### src/rtl/clap_detector.sv
// clap_detector: synchronizes and debounces the microphone comparator pin, then
// classifies rising sound edges into one-cycle single_clap / double_clap pulses.
module clap_detector #(
    parameter int unsigned CLK_FREQ       = 50_000_000,
    parameter int unsigned FILTER_CYCLES  = 50_000,
    parameter int unsigned LOCKOUT_CYCLES = 5_000_000,
    parameter int unsigned WINDOW_CYCLES  = 25_000_000,
    parameter int unsigned ACTIVE_LOW     = 1
) (
    input  logic clk,
    input  logic reset,
    input  logic sound_in,
    input  logic enable,
    output logic sound_level,
    output logic single_clap,
    output logic double_clap,
    output logic busy
);

    if (CLK_FREQ == 0 || FILTER_CYCLES == 0 || LOCKOUT_CYCLES == 0 || WINDOW_CYCLES == 0) begin : g_bad_params
        $error("clap_detector: clock and cycle parameters must all be at least 1");
    end

    localparam logic        INACTIVE_PIN = (ACTIVE_LOW != 0) ? 1'b1 : 1'b0;
    localparam logic [31:0] FILT_LAST    = 32'(FILTER_CYCLES - 1);
    localparam logic [31:0] LOCK_LAST    = 32'(LOCKOUT_CYCLES - 1);
    localparam logic [31:0] WIN_LAST     = 32'(WINDOW_CYCLES - 1);

    localparam logic [1:0] IDLE  = 2'd0;
    localparam logic [1:0] LOCK1 = 2'd1;
    localparam logic [1:0] WAIT2 = 2'd2;
    localparam logic [1:0] LOCK2 = 2'd3;

    logic        sync_meta;
    logic        sync_pin;
    logic        sound_now;
    logic [31:0] flt_cnt;
    logic        sound_level_d;
    logic        clap;
    logic [1:0]  state;
    logic [31:0] tcnt;

    // Synchronizer flops come out of reset at the idle pin level so no false edge is seen.
    always_ff @(posedge clk or negedge reset) begin
        if (!reset) begin
            sync_meta <= INACTIVE_PIN;
            sync_pin  <= INACTIVE_PIN;
        end else begin
            sync_meta <= sound_in;
            sync_pin  <= sync_meta;
        end
    end

    assign sound_now = (ACTIVE_LOW != 0) ? ~sync_pin : sync_pin;

    always_ff @(posedge clk or negedge reset) begin
        if (!reset) begin
            flt_cnt       <= '0;
            sound_level   <= 1'b0;
            sound_level_d <= 1'b0;
        end else begin
            sound_level_d <= sound_level;
            if (sound_now == sound_level) begin
                flt_cnt <= '0;
            end else if (flt_cnt == FILT_LAST) begin
                sound_level <= sound_now;
                flt_cnt     <= '0;
            end else begin
                flt_cnt <= flt_cnt + 32'd1;
            end
        end
    end

    assign clap = sound_level & ~sound_level_d;

    // A clap arriving on the last window cycle wins over window expiry.
    always_ff @(posedge clk or negedge reset) begin
        if (!reset) begin
            state       <= IDLE;
            tcnt        <= '0;
            single_clap <= 1'b0;
            double_clap <= 1'b0;
        end else begin
            single_clap <= 1'b0;
            double_clap <= 1'b0;
            if (!enable) begin
                state <= IDLE;
                tcnt  <= '0;
            end else begin
                case (state)
                    IDLE: begin
                        tcnt <= '0;
                        if (clap) begin
                            state <= LOCK1;
                        end
                    end
                    LOCK1: begin
                        if (tcnt == LOCK_LAST) begin
                            state <= WAIT2;
                            tcnt  <= '0;
                        end else begin
                            tcnt <= tcnt + 32'd1;
                        end
                    end
                    WAIT2: begin
                        if (clap) begin
                            double_clap <= 1'b1;
                            state       <= LOCK2;
                            tcnt        <= '0;
                        end else if (tcnt == WIN_LAST) begin
                            single_clap <= 1'b1;
                            state       <= IDLE;
                            tcnt        <= '0;
                        end else begin
                            tcnt <= tcnt + 32'd1;
                        end
                    end
                    LOCK2: begin
                        if (tcnt == LOCK_LAST) begin
                            state <= IDLE;
                            tcnt  <= '0;
                        end else begin
                            tcnt <= tcnt + 32'd1;
                        end
                    end
                    default: begin
                        state <= IDLE;
                        tcnt  <= '0;
                    end
                endcase
            end
        end
    end

    assign busy = (state != IDLE);

endmodule
### config.mk
export PLATFORM = asap7
export DESIGN_NAME = clap_detector
export DESIGN_NICKNAME = d
export VERILOG_FILES = /design/src/rtl/clap_detector.sv
export SDC_FILE = /design/constraint.sdc
export NUM_CORES = 1
export LEC_CHECK = 0
export ABC_AREA = 1
export BUFFER_PORTS_ARGS = -buffer_cell BUFx4_ASAP7_75t_R
export CORE_UTILIZATION = 50
export CORNER = WC
export DETAILED_ROUTE_END_ITERATION = 7
export GPL_ROUTABILITY_DRIVEN = 0
export GPL_TIMING_DRIVEN = 1
export PLACE_DENSITY = 0.68
export RECOVER_POWER = 50
export SLEW_MARGIN = 20
export SYNTH_ARGS = -nofsm -noshare
export SYNTH_HDL_FRONTEND = slang
export SYNTH_SLANG_ARGS = --single-unit
### constraint.sdc
# times in ps, capacitances in fF
create_clock -name clk -period 820 [get_ports clk]
set_input_delay 246 -clock clk [delete_from_list [all_inputs] [get_ports clk]]
set_output_delay 246 -clock clk [all_outputs]
set_load 3 [all_outputs]
### After elaboration in Yosys (flattened, before gate mapping)

Cells that the tools add are included.

* bits in read-only memories: 0
* flip-flop bits (word level): 72
* memories kept: 0
* output and inout port bits: 4
* latch bits: 0
* word-level logic and storage cells: 52
* input port bits: 4
* bits in writable memories: 0

* mux-type cells: 21
* eq/ne operators: 11
* bitwise logic cells: 4
* reductions and logical operators: 5
* multiply operators: 0
* $add $sub $neg: 2
* shifts and indexed selects: 0
* $lt $le $gt $ge: 0
* divide/modulo/power cells: 0

Operator list (count)
* $mux W32: 6
* $pmux W32 S3: 1
* $add A32 B1 Y32 const B: 2
* $eq A32 B16 Y1 const B: 1
* $eq A32 B23 Y1 const B: 1
* $eq A32 B25 Y1 const B: 1
* $mux W2: 6
* $ne A3 B3 Y1 const B: 3
* $pmux W2 S4: 1
* $mux W1: 7
* $eq A2 B2 Y1 const B: 2
* $ne A4 B4 Y1 const B: 1
* $reduce_and A4 Y1: 1
* $not A1 Y1: 3
* $eq A2 B1 Y1 const B: 1
* $logic_not A2 Y1: 1
* $reduce_and A2 Y1: 1
* $reduce_bool A2 Y1: 1
* $reduce_or A2 Y1: 1
* $and A1 B1 Y1: 1
* $eq A1 B1 Y1: 1

### Depth between registers and ports, before layout

Gate-level depths: netlist of the first run.

* depth after elaboration: 5
* gate-level depth with buffers: 10

### Least setup slack after synthesis of the first run

OpenSTA, ideal clock, no wires.

* kind: in2reg
* from: input enable
* to: register tcnt[14]
* data arrival time: 518.1 ps
* stages: 7
* path buffers: 1
* library setup time: 34.6 ps
* setup slack: 267.3 ps
* required time: 785.4 ps
* path through: INVx1 > OR3x1 > NOR2x1 > OAI21x1 > NAND2x2 > BUFx6f > AND3x4

* word-level cells in the longest chain between the ends: 1

Ends and longest elaborated chain
* start: declaration: RTL line 13 `input logic enable,`
* $mux W32: RTL line 86 `if (!enable) begin`
* end signal: assignment: RTL line 102 `tcnt <= tcnt + 32'd1;`
* end signal: assignment: RTL line 115 `tcnt <= tcnt + 32'd1;`
* end signal: assignment: RTL line 123 `tcnt <= tcnt + 32'd1;`
* end: declaration: RTL line 41 `logic [31:0] tcnt;`

Every way passes these cells.
A chain may end at the register's enable or synchronous reset.

### Worst setup path in the final report of the first run

* from: input enable
* to: register tcnt[23]

Same word-level chain as after synthesis.

==> metrics.md, run 1 <==
| Metric | Value |
|---|---|
| Slew HR | -0.1663 |
| Reg2Reg Depth | 8 |
| Die Y | 13.32 um |
| Core box area | 124.9 sq um |
| Most frequent cells in the layout | NAND2x1, DFFASRHQNx1, TIEHIx1 |
| Hold Fails Final Rpt | 0 |
| Total clock sinks | 72 |
| Worst path cell trace | BUFx4, INVx1, OR3x1, NOR2x1, OAI21x1, NAND2x2, BUFx3, AND3x1 |
| Fraction of layout cells with a size suffix above 1 | 0.1812 |
| Crit. End Element | flop |
| M4 WL post-DR | about 71 um |
| Skew-Pair Late Insertion Delay | between 90 and 100 ps |
| Highest ir drop seen on vdd | 1.357 mV |
| H-tree levels | 3 |
| Clock period minus worst slack | 566.6 ps |
| WL M2 | 443 um |
| Post-DP HPWL | 776.3 um |
| Post-CTS Resized | 0 |
| Layout area overhead | 10.86% |
| RSZ-0062 raised after global routing | no |
| Hold-fix buffers, CTS | 0 |
| 1st-pass router iterations | 3 |
| Tot GR Track Use | 0.07498 |
| Setup crit start | enable |
| Synth Cell Area | 64.05 sq um |
| Post-route non-filler standard cell count | 634 |
| First-pass GRT wire length | 1743 um |
| Crit path buf inv count | 3 |
| Clk pin slew, worst setup/hold paths | approximately 37 ps |
| Setup Buffers After CTS | 0 |
| Clock Tree Root | BUFx4 |
| Power density cells | between 1500 and 2000 mW/mm^2 |
| Slew Limit Fails | 53 |
| Die Wd | roughly 13 um |
| Placed cell count | 620 |
| CP Class | in2reg |
| Slew @ Worst Pin | around 370 ps |
| Vias per cell | 6.210 |
| PortBufs | 7 |
| Data arrival, critical path | 628 ps |
| Vias in the first global route | 3,704 |
| HP Class | reg2reg |
| DRC | 0 |
| Wire length on M3 | between 400 and 500 um |
| Avg WL per Cell | approximately 1.6 um |
| Tcrit/Tclk final | 0.6909 |
| Routed WL | 1029 um |
| Number of buffers created by CTS | 9 |
| Worst reg2reg endpoint | tcnt[4] |
| Leakage Power | 0.6959 uW |
| Site row count | 41 |
| Hold Crit Start | sync_meta |
| Hold Path End | sync_pin |
| Worst EP required | 881 ps |
| Unique masters post-synth | 31 |
| Synth Area per Inst | 0.1383 sq um |
| Critical-path top delay cell | NAND2x2 |
| N_diodes | 0 |
| Synthesis-stage register bit count | 72 |
| Top_reg_cell synth | DFFASRHQNx1 |
| Family with the most delay on the worst path | simple AND/OR/NAND/NOR gates |
| Number of fillers in the final layout | 680 |
| Die ar. | roughly 180 sq um |
| Top Metal Used | M5 |
| Synth warnings | 1 |
| 1st-iter DRT viols | 76 |
| TNS Setup | 0 ps |
| Hold Path Depth | 1 |
| Failing checks | max-slew violations |
| FF-to-FF Start | tcnt[0] |
| Smallest hold slack | approximately 62 ps |
| Setup Viol. Count Final | 0 |
| Max Clock Skew | 6.683 ps |
| Post-synthesis sequential area ratio | 0.4261 |
| Largest net degree at the start of global routing | 53 |
| Ys async rst share | 1.000 |
| Max Buffers Root-to-Sink | 2 |
| CTS tree | done |
| Synthesized instance count | 463 |
| Fmax | 1765 MHz |
| Flop-to-flop setup slack | 273 ps |
| Outcome | finished, violations left |
| Worst Path Max Fanout | 16 |
| Initial Utilization | 0.5127 |
| Vias post-DR | 3,937 |
| Post-DRT Antenna Nets | 0 |
| Startpoint Class | input port |
| Max stage delay on crit path | about 76 ps |
| MaxCap Viol Count | 0 |
| Boundary Pins | 8 |
| Total global routing overflow | 0 |
| # nets final | roughly 550 |
-- cell usage after synthesis (all sizes together), types with 7 or more instances --
master | n | share of area
NAND2 | 75 | 0.11
DFFASRHQN | 72 | 0.43
INV | 71 | 0.049
NOR2 | 61 | 0.090
AND3 | 54 | 0.098
AND2 | 30 | 0.041
NAND3 | 13 | 0.035
OAI21 | 13 | 0.024
AOI21 | 11 | 0.020
AO21 | 10 | 0.014
AND4 | 8 | 0.013
OA21 | 8 | 0.013
OR3 | 8 | 0.011
XOR2 | 7 | 0.018
-- metal layers --
layer,vias up,track usage
M2,2198,0.1908
M5,0,0.02134
M6,0,0
M7,-,0
M3,161,0.1427
M1,1564,-
M4,14,0.01477
-- sequential cells by signal, summed over array words and instances (netlist names) --
name,count
single_clap,1
sync_meta,1
flt_cnt,32
sound_level,1
state,2
double_clap,1
sync_pin,1
sound_level_d,1
tcnt,32
-- final cells by class --
class                   instances  area [sq um]  area share
clock buffers                   9        0.9185     0.01294
repair buffers                  9        0.8456     0.01191
well taps                      82         2.391     0.03368
tie cells                      72         3.149     0.04435
inverters                      71         3.135     0.04415
flip-flops and latches         72         27.29      0.3844
multi-input cells             314         32.85      0.4626
clock inverters                 5        0.4228    0.005955
-- stage by stage --
| step | setup WS [ps] | power, uW | utilization | area (sq um) |
|---|---|---|---|---|
| final | 253.4 | 124.6 | 0.5683 | 71.00 |
| after floorplan | 267.3 | 76.23 | - | 67.16 |
| after global routing | 244.7 | 130.3 | 0.5683 | 71.00 |
| after CTS | 257.3 | 125.8 | 0.5690 | 71.09 |
| after global placement | 164.3 | 78.79 | 0.5583 | 69.75 |
| after detailed placement | 156.2 | 79.19 | 0.5583 | 69.75 |
-- worst max path at each step --
stage	to	slack, ps	depth (start not counted)
finish	tcnt[23]	253	8
global route	tcnt[23]	245	8
CTS	tcnt[4]	257	8
detailed placement	tcnt[23]	156	8
global placement	tcnt[4]	164	8
floorplan	tcnt[14]	267	7
-- cells by family after synthesis --
kind of cell,after synthesis,share of synthesized area
DFF,72,0.4261
and+or+nand+nor,261,0.4163
buffers and inverters,76,0.05941
other,1,0.0006829
AOI/OAI and AO/OA,43,0.07239
xor gates and xnor gates,10,0.02504
-- where the power goes --
group,switching (uW),internal (uW),total [uW]
Sequential,2.62,48.7,51.5
Combinational,17.9,7.77,26.2
Clock,29.0,17.9,46.9
Total,49.5,74.4,125
Power figures use the tool's default switching activity.
==> run 2: changes to the inputs <==
Settings changed: PLACE_DENSITY 0.68 to 0.71.
Clock period 820 ps to 485 ps, I/O delays scaled along.
==> run 2 against run 1 <==
Against the previous run: the flow now finishes without violations; first-iteration DRC count down 47%; non-clock buffer count is 25 higher; sequential share of layout area decreased by 1.5 points; clock skew is 0.053 ps higher; via count is 3.8% higher; worst hold slack improved by 1.6 ps.
==> metrics.md, run 2 (synthesized netlist as in run 1, its figures left out) <==
| Metric | Value |
|---|---|
| Outcome | finished clean |
| TNS Setup | 0 ps |
| Family with the most delay on the worst path | simple AND/OR/NAND/NOR gates |
| Crit. End Element | flop |
| Worst Path Max Fanout | 5 |
| 1st-pass router iterations | 2 |
| Skew-Pair Late Insertion Delay | between 90 and 100 ps |
| Tot GR Track Use | 0.07742 |
| Routed WL | between 1000 and 1500 um |
| Worst reg2reg endpoint | tcnt[18] |
| Post-DP HPWL | 818 um |
| Die Y | around 13 um |
| Hold Fails Final Rpt | 0 |
| Worst EP required | about 550 ps |
| Core box area | ~120 sq um |
| # nets final | 579 |
| First-pass GRT wire length | roughly 1800 um |
| Power density cells | around 3400 mW/mm^2 |
| Boundary Pins | 8 |
| Reg2Reg Depth | 8 |
| Avg WL per Cell | between 1.5 and 2 um |
| Most frequent cells in the layout | NAND2x1, DFFASRHQNx1, TIEHIx1 |
| Total clock sinks | between 70 and 80 |
| Slew HR | 0.07756 |
| CP Class | reg2reg |
| Data arrival, critical path | 528 ps |
| Clock period minus worst slack | between 400 and 500 ps |
| Crit path buf inv count | 1 |
| Largest registers | flt_cnt (32), tcnt (32), state (2) |
| CTS tree | done |
| Number of buffers created by CTS | 9 |
| Worst path cell trace | NOR2x2, NAND2x2, NOR2x2, NAND3x2, OAI21x1, NAND2x2, BUFx2, AND3x4 |
| Clk pin slew, worst setup/hold paths | around 35 ps |
| Startpoint Class | flop |
| Largest net degree at the start of global routing | between 40 and 50 |
| Max Clock Skew | 6.736 ps |
| Hold Path Depth | 1 |
| Total global routing overflow | 0 |
| Vias in the first global route | 3,929 |
| Vias per cell | slightly above 6 |
| FF-to-FF Start | tcnt[0] |
| Highest ir drop seen on vdd | 3.342 mV |
| Sw frac | 0.3323 |
| Post-DRT Antenna Nets | 0 |
| Layout area overhead | 15.30% |
| Max stage delay on crit path | 111 ps |
| Setup Viol. Count Final | 0 |
| HP Class | in2reg |
| 1st-iter DRT viols | 40 |
| Tcrit/Tclk final | 0.9625 |
| Hold Path End | sync_meta |
| Seq pwr share | 0.350 |
| Fraction of layout cells with a size suffix above 1 | 0.2207 |
| Worst setup margin | roughly 18 ps |
| N_diodes | 0 |
| Vias post-DR | 4,086 |
| Slew Limit Fails | 0 |
| Die Wd | 13.32 um |
| Power Internal | around 170 uW |
| Critical-path top delay cell | DFFASRHQNx1 |
| Slew @ Worst Pin | about 300 ps |
| Site row count | 41 |
| Clock Tree Root | BUFx4 |
| Flop-to-flop setup slack | 18 ps |
| H-tree levels | 3 |
| Hold Crit Start | sound_in |
| Clk network pwr share | 0.440 |
| Cell depth of the worst setup path | 8 |
| Number of fillers in the final layout | roughly 700 |
| Comb pwr share | 0.210 |
| PortBufs | 7 |
| Net Switching | 82.57 uW |
| Leakage Power | roughly 0.76 uW |
| MaxCap Viol Count | 0 |
| Initial Utilization | 0.5127 |
| Fmax | 2142 MHz |
| Dpl ws | 1.014 ps |
| Max Buffers Root-to-Sink | 2 |
| RSZ-0062 raised after global routing | no |
| DRC | 0 |
| Die ar. | 177.4 sq um |
-- run 2: cell types whose count changed in the layout (fill, tap and decap cells not counted), sizes merged --
cell	before	now
NAND2	75	76
INV	76	71
BUF	18	50
-- run 2: how the worst max path moves through the flow --
stage | slack (ps) | endpoint | from
after global routing | 0.4 | tcnt[18] | tcnt[0]
after global placement | 6 | tcnt[25] | enable
after floorplan | 33 | tcnt[14] | enable
after CTS | 4 | tcnt[24] | tcnt[0]
final | 18 | tcnt[18] | tcnt[0]
after detailed placement | 1 | tcnt[25] | enable
-- run 2: power groups by stage --
stage / sequential, uW / combinational (uW) / clock (uW)
after global routing: 87.2 / 55.4 / 115
after global placement: 89.2 / 48.2 / 0
after detailed placement: 89.5 / 49.2 / 0
final: 87.0 / 52.1 / 109
after floorplan: 88.9 / 39.5 / 0
after CTS: 87.1 / 49.4 / 111
-- run 2: metrics by stage --
step / hold slack (ps) / cells / total power, uW / area, sq um / util
floorplan: 67.23 / 534 / 128.4 / 67.16 / -
global placement: 69.55 / 642 / 137.4 / 71.49 / 0.5722
detailed placement: 71.57 / 642 / 138.6 / 71.49 / 0.5722
CTS: 60.35 / 658 / 247.3 / 73.61 / 0.5892
global route: 55.80 / 662 / 258.1 / 73.85 / 0.5911
finish: 64.01 / 662 / 248.5 / 73.85 / 0.5911
-- run 2: timing repair --
item / 4_1_cts / 5_1_grt
hold buffers: 0 / 0
gates resized for setup: 0 / 2
setup endpoints to repair: 0 / 17
setup buffers: 0 / 3
-- run 2: final cells by class --
cell class	instances	area (sq um)	area share
clock buffer	16	2.129	0.02883
sequential	72	27.29	0.3696
tie	72	3.149	0.04265
tap	82	2.391	0.03238
timing repair buffer	34	2.756	0.03731
inverter	71	3.135	0.04245
multi-input combinational	315	32.99	0.4468
-- run 2: routing by layer --
layer / part of all wire / GRT usage / routed length (um)
M4: 0.067 / 0.01410 / 70
M6: 0 / 0 / 0
M5: 0.018 / 0.02412 / 19
M3: 0.49 / 0.1506 / 514
M7: 0 / 0 / 0
M2: 0.42 / 0.1925 / 443
==> run 3: changes to the inputs <==
Settings changed: CORE_UTILIZATION 50 to 57, PLACE_DENSITY 0.71 to 0.79.
==> run 3 against run 2 <==
Against the previous run: sequential power is 0.5% lower; non-clock buffer count grew 3; critical path depth fell by 6; first-iteration DRC count rose by 150%; critical path type is now reg2out.
==> metrics.md, run 3 (synthesized netlist as in run 1, its figures left out) <==
| Metric | Value |
|---|---|
| # nets final | 581 |
| N_diodes | 0 |
| Crit path buf inv count | 1 |
| DRC | 0 |
| MaxCap Viol Count | 0 |
| Most frequent cells in the layout | DFFASRHQNx1, TIEHIx1, NAND2x1 |
| Worst path cell trace | NAND2x1, BUFx4 |
| Vias post-DR | roughly 4,200 |
| Largest registers | flt_cnt (32), tcnt (32), state (2) |
| Hold Path Depth | 1 |
| Skew-Pair Late Insertion Delay | 100 ps |
| Power density cells | 3049 mW/mm^2 |
| Hold Crit Start | sound_in |
| Setup Viol. Count Final | 0 |
| 1st-pass router iterations | 4 |
| Max Buffers Root-to-Sink | 2 |
| Placed cell count | 633 |
| Most Crowded Layer GR | M2 |
| Clock Tree Root | BUFx2 |
| Initial Utilization | 0.5928 |
| M3 usage | 0.1592 |
| Leakage Power | 0.7502 uW |
| Core box area | between 100 and 150 sq um |
| Post-DRT Antenna Nets | 0 |
| Worst Path Max Fanout | 4 |
| Clk pin slew, worst setup/hold paths | 55 ps |
| Routed WL | 1040 um |
| CP Class | reg2out |
| Post-CTS Resized | 0 |
| 1st-iter DRT viols | 99 |
| Total clock sinks | 72 |
| Tcrit/Tclk final | 0.9628 |
| Multi-input gate area | about 33 sq um |
| Hold Fails Final Rpt | 0 |
| M4 usage | 0.02120 |
| Avg WL per Cell | roughly 1.6 um |
| Layout area overhead | 14.48% |
| Family with the most delay on the worst path | flip-flops |
| Data arrival, critical path | 321 ps |
| Fmax | 2141 MHz |
| Die Wd | 12.60 um |
| H-tree levels | 3 |
| Highest ir drop seen on vdd | 2.809 mV |
| Largest net degree at the start of global routing | 47 |
| Post-DP HPWL | approximately 800 um |
| Clock period minus worst slack | 467.0 ps |
| Post-route non-filler standard cell count | 658 |
| Site row count | 38 |
| CTS tree | done |
| TNS Setup | 0 ps |
| First-pass GRT wire length | around 1800 um |
| FF-to-FF Start | flt_cnt[0] |
| Max Clock Skew | 9.168 ps |
| Critical-path top delay cell | DFFASRHQNx1 |
| Reg2Reg Depth | 8 |
| Flop-to-flop setup slack | 19 ps |
| Max stage delay on crit path | 127 ps |
| HP Class | in2reg |
| Outcome | finished clean |
| Slew Limit Fails | 0 |
| Fraction of layout cells with a size suffix above 1 | 0.2251 |
| Boundary Pins | 8 |
| Vias per cell | 6.362 |
| Die Y | 12.60 um |
| Hold Path End | sync_meta |
| Smallest hold slack | approximately 50 ps |
| Worst reg2reg endpoint | flt_cnt[23] |
| Tot GR Track Use | 0.08322 |
| Number of buffers created by CTS | 9 |
| Storage cell area | between 20 and 30 sq um |
| GR Util M2 | 0.2097 |
| Number of fillers in the final layout | 567 |
| Die ar. | 158.8 sq um |
| Slew @ Worst Pin | 307.7 ps |
| Worst EP required | 340 ps |
| Total global routing overflow | 0 |
| Vias in the first global route | 3,774 |
| Crit. End Element | output port |
| Slew HR | 0.03859 |
| PortBufs | 7 |
| Startpoint Class | flop |
| RSZ-0062 raised after global routing | no |
[run 3: how the worst max path moves through the flow]
| stage | from | to | slack [ps] | depth (start not counted) |
|---|---|---|---|---|
| finish | state[1] | busy | 18 | 2 |
| global route | flt_cnt[0] | flt_cnt[28] | 1 | 9 |
| CTS | tcnt[0] | tcnt[7] | 9 | 8 |
| detailed placement | enable | tcnt[25] | 13 | 9 |
| global placement | enable | tcnt[25] | 17 | 9 |
| floorplan | enable | tcnt[14] | 33 | 7 |
[run 3: layout make-up]
cell class	count	share of cell area
Tie cell	72	0.04295
Tap cell	76	0.03022
Clock inverter	3	0.003579
Multi-Input combinational cell	314	0.4488
Clock buffer	13	0.01790
Inverter	71	0.04275
Sequential cell	72	0.3722
Timing Repair Buffer	37	0.04156
[run 3: stage by stage]
step	utilization	setup WS, ps	total power (uW)	area (sq um)
floorplan	-	32.80	128.4	67.16
detailed placement	0.6583	13.36	137.8	71.12
global placement	0.6583	16.90	136.9	71.12
global route	0.6787	1.094	232.3	73.32
finish	0.6787	18.02	223.6	73.32
CTS	0.6729	9.010	223.2	72.70
[run 3: timing repair]
item	CTS	global route
endpoints found under the setup margin	0	21
setup buffers	0	9
endpoints found under the hold margin	0	0
hold buffers	0	0
[run 3: layer usage]
metal | wire (um) | vias up
M1 | - | 1622
M2 | 413 | 2326
M3 | 509 | 226
M4 | 103 | 12
M5 | 13 | 0
M6 | 0 | 0
M7 | 0 | -
[run 3: power by group]
group / leakage (uW) / switching (uW) / internal [uW]
clock: 0.0255 / 49.2 / 37.8
combinational: 0.593 / 31.9 / 17.6
sequential: 0.132 / 4.46 / 82.0
total: 0.750 / 85.5 / 137
